[config.mk]
export PLATFORM = ihp-sg13g2
export DESIGN_NAME = fp_mul_seq
export DESIGN_NICKNAME = d
export VERILOG_FILES = /design/src/rtl/fp_pkg.sv /design/src/rtl/fp_mant_mul_seq.sv /design/src/rtl/fp_mul_seq.sv
export SDC_FILE = /design/constraint.sdc
export NUM_CORES = 1
export LEC_CHECK = 0
export BUFFER_PORTS_ARGS = -buffer_cell sg13g2_buf_2
export CORE_MARGIN = 35
export CORE_UTILIZATION = 49
export DETAILED_ROUTE_END_ITERATION = 10
export MAX_ROUTING_LAYER = Metal4
export PLACE_DENSITY = 0.68
export SLEW_MARGIN = 25
export SYNTH_ARGS = -nofsm -noshare
export SYNTH_HDL_FRONTEND = slang
export SYNTH_HIERARCHICAL = 1
export SYNTH_SLANG_ARGS = --single-unit
[constraint.sdc]
create_clock -name clk -period 5.81 [get_ports clk]
set_input_delay 1.162 -clock clk [delete_from_list [all_inputs] [get_ports clk]]
set_output_delay 1.162 -clock clk [all_outputs]
set_load 0.005 [all_outputs]
[src/rtl/fp_pkg.sv]
// Shared constants, IEEE-754 single field helpers and FSM state type for the
// sequential float multiplier.
package fp_pkg;

    localparam int MANT_W = 24;
    localparam int EXP_W  = 8;
    localparam int BIAS   = 127;

    localparam logic [31:0] QNAN = 32'h7FC0_0000;

    typedef enum logic [1:0] {
        IDLE = 2'd0,
        MUL  = 2'd1,
        NORM = 2'd2,
        DONE = 2'd3
    } state_t;

    function automatic logic fp_sign(input logic [31:0] x);
        return x[31];
    endfunction

    function automatic logic [EXP_W-1:0] fp_exp(input logic [31:0] x);
        return x[30:23];
    endfunction

    function automatic logic [MANT_W-2:0] fp_frac(input logic [31:0] x);
        return x[22:0];
    endfunction

endpackage

[src/rtl/fp_mant_mul_seq.sv]
// Iterative 24x24 shift-add mantissa multiplier: one multiplier bit per cycle,
// 48-bit accumulator; `last` is high in the cycle whose edge adds the final bit.
module fp_mant_mul_seq
    import fp_pkg::*;
(
    input  logic                  clk,
    input  logic                  rst_n,
    input  logic                  start,
    input  logic [MANT_W-1:0]     mcand,
    input  logic [MANT_W-1:0]     mplier,
    output logic                  last,
    output logic [2*MANT_W-1:0]   acc
);

    logic [MANT_W-1:0] mcand_r;
    logic [MANT_W-1:0] mplier_r;
    logic [4:0]        count;
    logic              busy;

    assign last = busy && (count == 5'(MANT_W - 1));

    always_ff @(posedge clk or negedge rst_n) begin
        if (!rst_n) begin
            mcand_r  <= '0;
            mplier_r <= '0;
            count    <= '0;
            busy     <= 1'b0;
            acc      <= '0;
        end else if (start) begin
            mcand_r  <= mcand;
            mplier_r <= mplier;
            count    <= '0;
            busy     <= 1'b1;
            acc      <= '0;
        end else if (busy) begin
            if (mplier_r[count])
                acc <= acc + ({{MANT_W{1'b0}}, mcand_r} << count);
            count <= count + 5'd1;
            if (last)
                busy <= 1'b0;
        end
    end

endmodule

[src/rtl/fp_mul_seq.sv]
// Sequential IEEE-754 single multiplier (denormals flushed to zero).
// Define FP_MUL_RNE_EN for round-to-nearest-even; default build truncates.
module fp_mul_seq
    import fp_pkg::*;
(
    input  logic        clk,
    input  logic        rst_n,
    input  logic        in_valid,
    output logic        in_ready,
    input  logic [31:0] op_a,
    input  logic [31:0] op_b,
    output logic        out_valid,
    input  logic        out_ready,
    output logic [31:0] result,
    output logic        ovf,
    output logic        unf
);

    // Handshakes: a transfer happens on a rising edge where valid && ready;
    // in_ready is high only in IDLE, out_valid only in DONE, and result/ovf/unf
    // hold steady while out_valid is high and out_ready is low.

    localparam logic signed [9:0] EXP_BIAS = 10'(BIAS);

    state_t state, state_nxt;

    logic                  accept, special, mul_start, mul_last;
    logic [31:0]           spec_res;
    logic [2*MANT_W-1:0]   acc;
    logic                  sign_r, spec_r;
    logic [31:0]           spec_res_r;
    logic signed [9:0]     exp_r, exp_n;
    logic [MANT_W-2:0]     mant_n;
    logic [31:0]           res_n;
    logic                  ovf_n, unf_n;

    logic [EXP_W-1:0] ea, eb;
    logic a_nan, b_nan, a_inf, b_inf, a_zero, b_zero, sign_in;

    assign ea      = fp_exp(op_a);
    assign eb      = fp_exp(op_b);
    assign sign_in = fp_sign(op_a) ^ fp_sign(op_b);
    assign a_nan   = (ea == 8'hFF) && (fp_frac(op_a) != '0);
    assign b_nan   = (eb == 8'hFF) && (fp_frac(op_b) != '0);
    assign a_inf   = (ea == 8'hFF) && (fp_frac(op_a) == '0);
    assign b_inf   = (eb == 8'hFF) && (fp_frac(op_b) == '0);
    assign a_zero  = (ea == '0);
    assign b_zero  = (eb == '0);

    always_comb begin
        special  = 1'b1;
        spec_res = QNAN;
        if (a_nan || b_nan)
            spec_res = QNAN;
        else if ((a_inf && b_zero) || (b_inf && a_zero))
            spec_res = QNAN;
        else if (a_inf || b_inf)
            spec_res = {sign_in, 8'hFF, 23'b0};
        else if (a_zero || b_zero)
            spec_res = {sign_in, 31'b0};
        else
            special = 1'b0;
    end

    assign in_ready  = (state == IDLE);
    assign out_valid = (state == DONE);
    assign accept    = in_valid && in_ready;

    // Specials skip MUL but still pass through NORM so they are packed by
    // the same output register, one cycle after acceptance.
    always_comb begin
        state_nxt = state;
        mul_start = 1'b0;
        case (state)
            IDLE: if (in_valid) begin
                state_nxt = special ? NORM : MUL;
                mul_start = !special;
            end
            MUL:  if (mul_last) state_nxt = NORM;
            NORM: state_nxt = DONE;
            DONE: if (out_ready) state_nxt = IDLE;
            default: state_nxt = IDLE;
        endcase
    end

    always_ff @(posedge clk or negedge rst_n) begin
        if (!rst_n) state <= IDLE;
        else        state <= state_nxt;
    end

    fp_mant_mul_seq u_mant (
        .clk    (clk),
        .rst_n  (rst_n),
        .start  (mul_start),
        .mcand  ({1'b1, fp_frac(op_a)}),
        .mplier ({1'b1, fp_frac(op_b)}),
        .last   (mul_last),
        .acc    (acc)
    );

`ifdef FP_MUL_RNE_EN
    logic [MANT_W-2:0] mant_sel;
    logic [MANT_W-1:0] mant_rnd;
    logic              guard, sticky, round_up;

    always_comb begin
        mant_sel = acc[47] ? acc[46:24] : acc[45:23];
        guard    = acc[47] ? acc[23] : acc[22];
        sticky   = acc[47] ? (|acc[22:0]) : (|acc[21:0]);
        round_up = guard && (sticky || mant_sel[0]);
        mant_rnd = {1'b0, mant_sel} + {{(MANT_W-1){1'b0}}, round_up};
        mant_n   = mant_rnd[MANT_W-2:0];
        // A carry out of the fraction leaves it zero and bumps the exponent.
        exp_n    = exp_r + (acc[47] ? 10'sd1 : 10'sd0) + (mant_rnd[MANT_W-1] ? 10'sd1 : 10'sd0);
    end
`else
    logic trunc_unused;
    assign trunc_unused = |acc[22:0];

    always_comb begin
        mant_n = acc[47] ? acc[46:24] : acc[45:23];
        exp_n  = exp_r + (acc[47] ? 10'sd1 : 10'sd0);
    end
`endif

    always_comb begin
        ovf_n = 1'b0;
        unf_n = 1'b0;
        res_n = {sign_r, exp_n[7:0], mant_n};
        if (spec_r) begin
            res_n = spec_res_r;
        end else if (exp_n >= 10'sd255) begin
            res_n = {sign_r, 8'hFF, 23'b0};
            ovf_n = 1'b1;
        end else if (exp_n <= 10'sd0) begin
            res_n = {sign_r, 31'b0};
            unf_n = 1'b1;
        end
    end

    always_ff @(posedge clk or negedge rst_n) begin
        if (!rst_n) begin
            sign_r     <= 1'b0;
            spec_r     <= 1'b0;
            spec_res_r <= '0;
            exp_r      <= '0;
            result     <= '0;
            ovf        <= 1'b0;
            unf        <= 1'b0;
        end else begin
            if (accept) begin
                sign_r     <= sign_in;
                spec_r     <= special;
                spec_res_r <= spec_res;
                exp_r      <= $signed({2'b00, ea}) + $signed({2'b00, eb}) - EXP_BIAS;
            end
            if (state == NORM) begin
                result <= res_n;
                ovf    <= ovf_n;
                unf    <= unf_n;
            end
        end
    end

endmodule

### Word-level counts from Yosys, hierarchy flattened

Index checks and enable logic that the tools add are counted.
W data, S select, Z words.

| cells by class | value |
|---|---|
| equal/unequal tests | 9 |
| multiplexer cells | 35 |
| add/subtract/negate cells | 5 |
| reductions and logical operators | 24 |
| order comparisons | 3 |
| shift operators | 1 |
| bitwise logic cells | 1 |

Operator list:

| operator | count |
|---|---|
| $mux W32 | 5 |
| $mux W48 | 3 |
| $mux W31 | 2 |
| $add A48 B48 Y48 | 1 |
| $shl A24 B5 Y48 | 1 |
| $logic_not A23 Y1 | 2 |
| $reduce_bool A23 Y1 | 2 |
| $mux W23 | 1 |
| $eq A8 B8 Y1 const B | 2 |
| $logic_not A8 Y1 | 2 |
| $mux W1 | 16 |
| $add A10 B2 Y10 | 1 |
| $ge A10 B9 Y1 const B | 1 |
| $le A10 B1 Y1 const B | 1 |
| $mux W5 | 2 |
| $sub A9 B7 Y10 const B | 1 |
| $add A8 B8 Y9 | 1 |
| $logic_and A1 B1 Y1 | 8 |
| $mux W2 | 4 |
| $pmux W2 S4 | 1 |
| $lt A5 B6 Y1 const B | 1 |
| $add A5 B1 Y5 const B | 1 |
| $bmux W1 S5 | 1 |
| $eq A5 B5 Y1 const B | 1 |
| 11 further kinds | 17 |

| word-level totals | value |
|---|---|
| bits in registers | 182 |
| output and inout port bits | 36 |
| bits of input ports | 68 |
| logic and storage cells | 91 |

### Logic depth before layout (Yosys ltp)

| logic depth | value |
|---|---|
| word-level depth | 11 |
| mapped depth | 25 |
| mapped depth without buffers | 19 |

### Hierarchy

Netlist, hierarchy kept.

By module, submodules not included:

| module | times used | sequential area each (µm²) | cells each | area each (µm²) |
|---|---|---|---|---|
| fp_mant_mul_seq | 1 | 4,996.9 | 1,181 | 17,583.9 |
| fp_mul_seq | 1 | 2,498.4 | 339 | 5,596.5 |

### Worst setup path after synthesis

Ideal clock, no wire load.

| path | value |
|---|---|
| path kind | register to register |
| start | reg u_mant.count[0] |
| end | reg u_mant.acc[44] |
| setup time | 0.125 ns |
| required time | 5.685 ns |
| buffers on the path | 5 |
| arrival | 2.912 ns |
| stages on the path, launching flop included | 25 |
| slack | 2.773 ns |
| period minus slack after synthesis | 3.037 ns |
| cells stage by stage | dfrbpq_1 buf_16 mux4_1 nand2_2 or4_1 and4_1 buf_4 or4_1 and4_1 buf_4 a221oi_1 o21ai_1 nor3_2 or3_1 buf_4 a22oi_1 buf_4 nand3_1 and4_2 a22oi_1 or4_1 a21oi_2 xnor2_1 or3_1 a21oi_2 |

| on the way | value |
|---|---|
| cells in the longest elaborated chain, start to end | 5 |
| elaborated cells on any way between the ends | 9 |
| those cells by class | add/sub: 1; shift: 1; mux: 5; reduce/logical: 2 |

Ends and longest elaborated chain:

| what | RTL line | RTL |
|---|---|---|
| start, declared | fp_mant_mul_seq.sv:17 | `logic [4:0] count;` |
| start signal, assigned | fp_mant_mul_seq.sv:38 | `count <= count + 5'd1;` |
| $shl A24 B5 Y48 | fp_mant_mul_seq.sv:37 | `acc <= acc + ({{MANT_W{1'b0}}, mcand_r} << count);` |
| $add A48 B48 Y48 | fp_mant_mul_seq.sv:37 |  |
| $mux W48 | fp_mant_mul_seq.sv:36 | `if (mplier_r[count])` |
| $mux W48 | fp_mant_mul_seq.sv:35 | `end else if (busy) begin` |
| $mux W48 | fp_mant_mul_seq.sv:29 | `end else if (start) begin` |
| end signal, assigned | fp_mant_mul_seq.sv:37 |  |
| end, declared | fp_mant_mul_seq.sv:12 | `output logic [2*MANT_W-1:0] acc` |

Parallel ways exist; a longest one is shown, timed or not. The select of a mux whose other input is x is not followed.
A chain may end at the register's enable or synchronous reset.

### Worst setup path after layout

Ends and elaborated chain as after synthesis.

==> results.txt <==
Detailed routing placed a total of ~1800 um of wire on Metal4. For this block, the initial DRC count from the detailed router was ~700. The post-route antenna net violation count came out at 0.

The estimated wirelength of the detail-placed design is ~39000 um. The routed length on Metal2 is 23800 um. The final route contains 11300 vias.

TritonCTS built the clock tree. After clock tree synthesis, the repair step resized 0 gates. The number of max-fanout violations in the final report came out at 1.

The count of synthesis-stage warnings from yosys is 4. The area of the die came out at 0.0827 mm2. Summing every instance area after synthesis gives 0.0232 mm2.

The time the final worst path needs with I/O delays and setup is between 4 and 5 ns. The number of iterations in the first detailed-routing pass came out at 4. The number of global-route vias before repair came to 11400. The floorplan step set the die height to 288 um. The number of synthesized register bits is 153. The number of cells after detailed placement is ~1600.

The fmax is ~0.24 GHz. The initialized floorplan defines 56 standard-cell rows. The number of maximum-capacitance constraint violations came out at 0.

For this run, design rule violations remaining after detail routing come to 0. The flow ran to the end, but the final reports show violations. The data arrival time of the worst path came out at ~4.5 ns. In the routed layout, each cell is associated on average with a via count of 6.76. The count of final max-slew check failures is 0. The routed length per instance is just under 30 um. For this configuration, the core starts out at a cell density of 50.4%. The quantity of hold-fixing buffers added after cts is 0. The distinct cell type count of the synthesized netlist is 41. The final count of hold timing violations came out at 0.

The final setup violation count came out at 0. The tree is rooted in a buf_8. In this run the tool buffered the top-level ports with 103 buffer cells. The checks that failed: max-fanout violations. Entering global routing, the biggest net connects 17 pins. Clock-pin slew was measured on the worst setup and hold paths at roughly 0.03 ns. The overall fraction of global-route tracks in use came out at around a tenth. The worst setup path is launched from a flip-flop. The fraction of layout instances using a drive strength above 1 is 11.3%. The class of the tightest hold or removal check is reg -> reg.

The number of top-level design ports came out at roughly 100. The total length of routed wires is slightly below 50000 um. The antenna diode count came out at 0. In this run the post-CTS setup repair buffer count came out at 0.

From left edge to right edge, the die measures about 290 um. The required time of the critical path is 6.06 ns. Measured against its own limit, the worst slew margin works out to between 70% and 80%.

Setup total negative slack on the finished layout was measured at 0 ns. The final layout net count came out at roughly 1700. The wire length of the first global-routing pass is ~76000 um.

The non-filler instance count after layout is around 1700. The area added between synthesis and finish is 8.26%. The clock latency at the later pin of the worst-skew pair is around 0.4 ns. The total CTS buffers is 49.

The category of the worst setup path capture point is a flip-flop. Along the worst path, the maximum fanout reaches 8. The gate count after technology mapping is approximately 1500. The initial antenna violation count came out at 0. The H-tree depth reported by CTS came out at 5.

The longest clock path from root to sink contains 3 buffers. Setup repair after global routing left no endpoint under its margin. The final period utilization is 73.2%.

In the synthesized netlist the dominant register cell turns out to be dfrbpq_1. The average instance area after synthesis came out at ~15 um2. The clock drives roughly 150 sinks. Summed over all nets, wire length on Metal3 after detailed routing comes to ~23000 um. The core region is 0.0460 mm2. The share of the yosys chip area belonging to registers is around 32%. The placer congestion estimate is 0.681. The actual transition at the worst max-transition pin is around 0.53 ns.

Global routing finished with a remaining overflow of 0. The critical path in this run is classified as reg -> reg. The largest clock skew in the final design came out at roughly 0.029 ns.

The inserted tap cell count is 0.
-- worst max-delay path: stages (launching register included) --
cell	delay [ns]
dfrbpq_1	0.21
buf_1	0.19
buf_1	0.21
buf_1	0.30
buf_1	0.33
mux4_1	0.33
mux4_1	0.21
a22oi_1	0.26
nor2b_1	0.14
nor4_2	0.16
nand4_1	0.13
a21oi_1	0.09
o21ai_1	0.12
nor3_2	0.11
or3_1	0.16
a22oi_1	0.16
nand3_1	0.08
and4_2	0.22
a22oi_1	0.08
or4_1	0.21
a21oi_2	0.11
xnor2_1	0.10
or3_1	0.15
a21oi_2	0.06
-- synth_stat cells, types with 7 or more instances --
| master | count | area (um2) |
|---|---|---|
| nand2b_1 | 30 | 272 |
| nand3_1 | 48 | 435 |
| inv_1 | 65 | 354 |
| a22oi_1 | 59 | 640 |
| nor4_1 | 20 | 218 |
| nor2_1 | 178 | 1290 |
| mux2_1 | 126 | 2290 |
| and3_1 | 14 | 178 |
| buf_2 | 22 | 200 |
| a21o_1 | 21 | 267 |
| or2_1 | 27 | 245 |
| and2_1 | 37 | 336 |
| a21oi_1 | 70 | 635 |
| nand3b_1 | 7 | 88.9 |
| xor2_1 | 20 | 290 |
| nand4_1 | 21 | 229 |
| a221oi_1 | 20 | 290 |
| buf_8 | 12 | 283 |
| o21ai_1 | 79 | 717 |
| nor2b_1 | 25 | 227 |
| and4_1 | 7 | 102 |
| a21oi_2 | 11 | 160 |
| nand2_1 | 117 | 849 |
| mux4_1 | 43 | 1640 |
| xnor2_1 | 107 | 1550 |
| dfrbpq_1 | 153 | 7500 |
| buf_1 | 87 | 631 |
| nor2_2 | 8 | 87.1 |
| or3_1 | 10 | 127 |
| buf_4 | 13 | 189 |
| nor3_1 | 32 | 290 |
| or4_1 | 8 | 116 |
-- state kept, by name (all words and copies together), names as in the netlist --
register         flops
exp_r               10
u_mant/count         5
spec_r               1
sign_r               1
u_mant/mplier_r     24
spec_res_r           3
state                2
ovf                  1
result              32
unf                  1
u_mant/mcand_r      24
u_mant/busy          1
u_mant/acc          48
-- placed cells by master (no fill, tap or decap), types with 11 or more instances in the layout --
master / n
nor2_1: 178
dfrbpq_1: 153
mux2_1: 126
buf_1: 126
nand2_1: 117
xnor2_1: 107
buf_2: 103
o21ai_1: 79
inv_1: 72
a21oi_1: 70
a22oi_1: 59
nand3_1: 48
mux4_1: 43
and2_1: 37
buf_8: 33
nor3_1: 32
nand2b_1: 30
or2_1: 27
nor2b_1: 25
nand4_1: 21
a21o_1: 21
nor4_1: 20
xor2_1: 20
a221oi_1: 20
buf_16: 16
and3_1: 14
a21oi_2: 11
-- through the flow --
stage | instance area (um2) | hold slack [ns] | worst slack, ns | util [%]
CTS | 25100 | 0.286 | 1.63 | 54.5
detailed placement | 23600 | 0.279 | 1.64 | 51.2
floorplan | 23200 | 0.263 | 2.77 | -
global placement | 23600 | 0.274 | 1.79 | 51.2
finish | 25100 | 0.283 | 1.56 | 54.5
global route | 25100 | 0.306 | 1.20 | 54.5
-- metal layers --
layer	global-route usage [%]	part of all wire (%)	vias up
Metal3	13.2	48	271
Metal4	0.166	3.6	0
Metal1	-	-	5736
Metal2	17.9	49	5270
Metal5	-	0	-
-- final cells by class --
cell class	instances	area, um2
inverter	68	376
timing repair buffer	229	1850
fill	2555	20900
sequential	153	7500
tie	2	14.5
clock inverter	7	38.1
clock buffer	49	1500
multi-input combinational	1160	13800
-- cell families (layout without fill, tap and decap cells) --
kind of cell | count (synthesis) | count (layout) | share of synthesized area [%]
other | 1 | 2 | 0.0313
xor gates and xnor gates | 127 | 127 | 7.95
DFF | 153 | 153 | 32.3
and+or+nand+nor | 603 | 603 | 23.0
muxes | 170 | 170 | 17.0
buffers and inverters | 206 | 353 | 8.02
AOI/OAI and AO/OA | 260 | 260 | 11.7
-- worst paths after layout --
path	from	cells after the start	slack, ns	end
worst min register to register	spec_res_r[30]	2	0.28	spec_res_r[30]
worst max register to register	u_mant/count[0]	23	1.56	u_mant/acc[44]
min in group asynchronous	rst_n	1	1.04	ovf
max in group asynchronous	rst_n	6	3.47	u_mant/acc[8]
worst max-delay path	u_mant/count[0]	23	1.56	u_mant/acc[44]
worst min-delay path	spec_res_r[30]	2	0.28	spec_res_r[30]
Power is left out: the tool's default activity adds up to more than one toggle a clock period on the data nets, which glitch-free logic cannot reach.
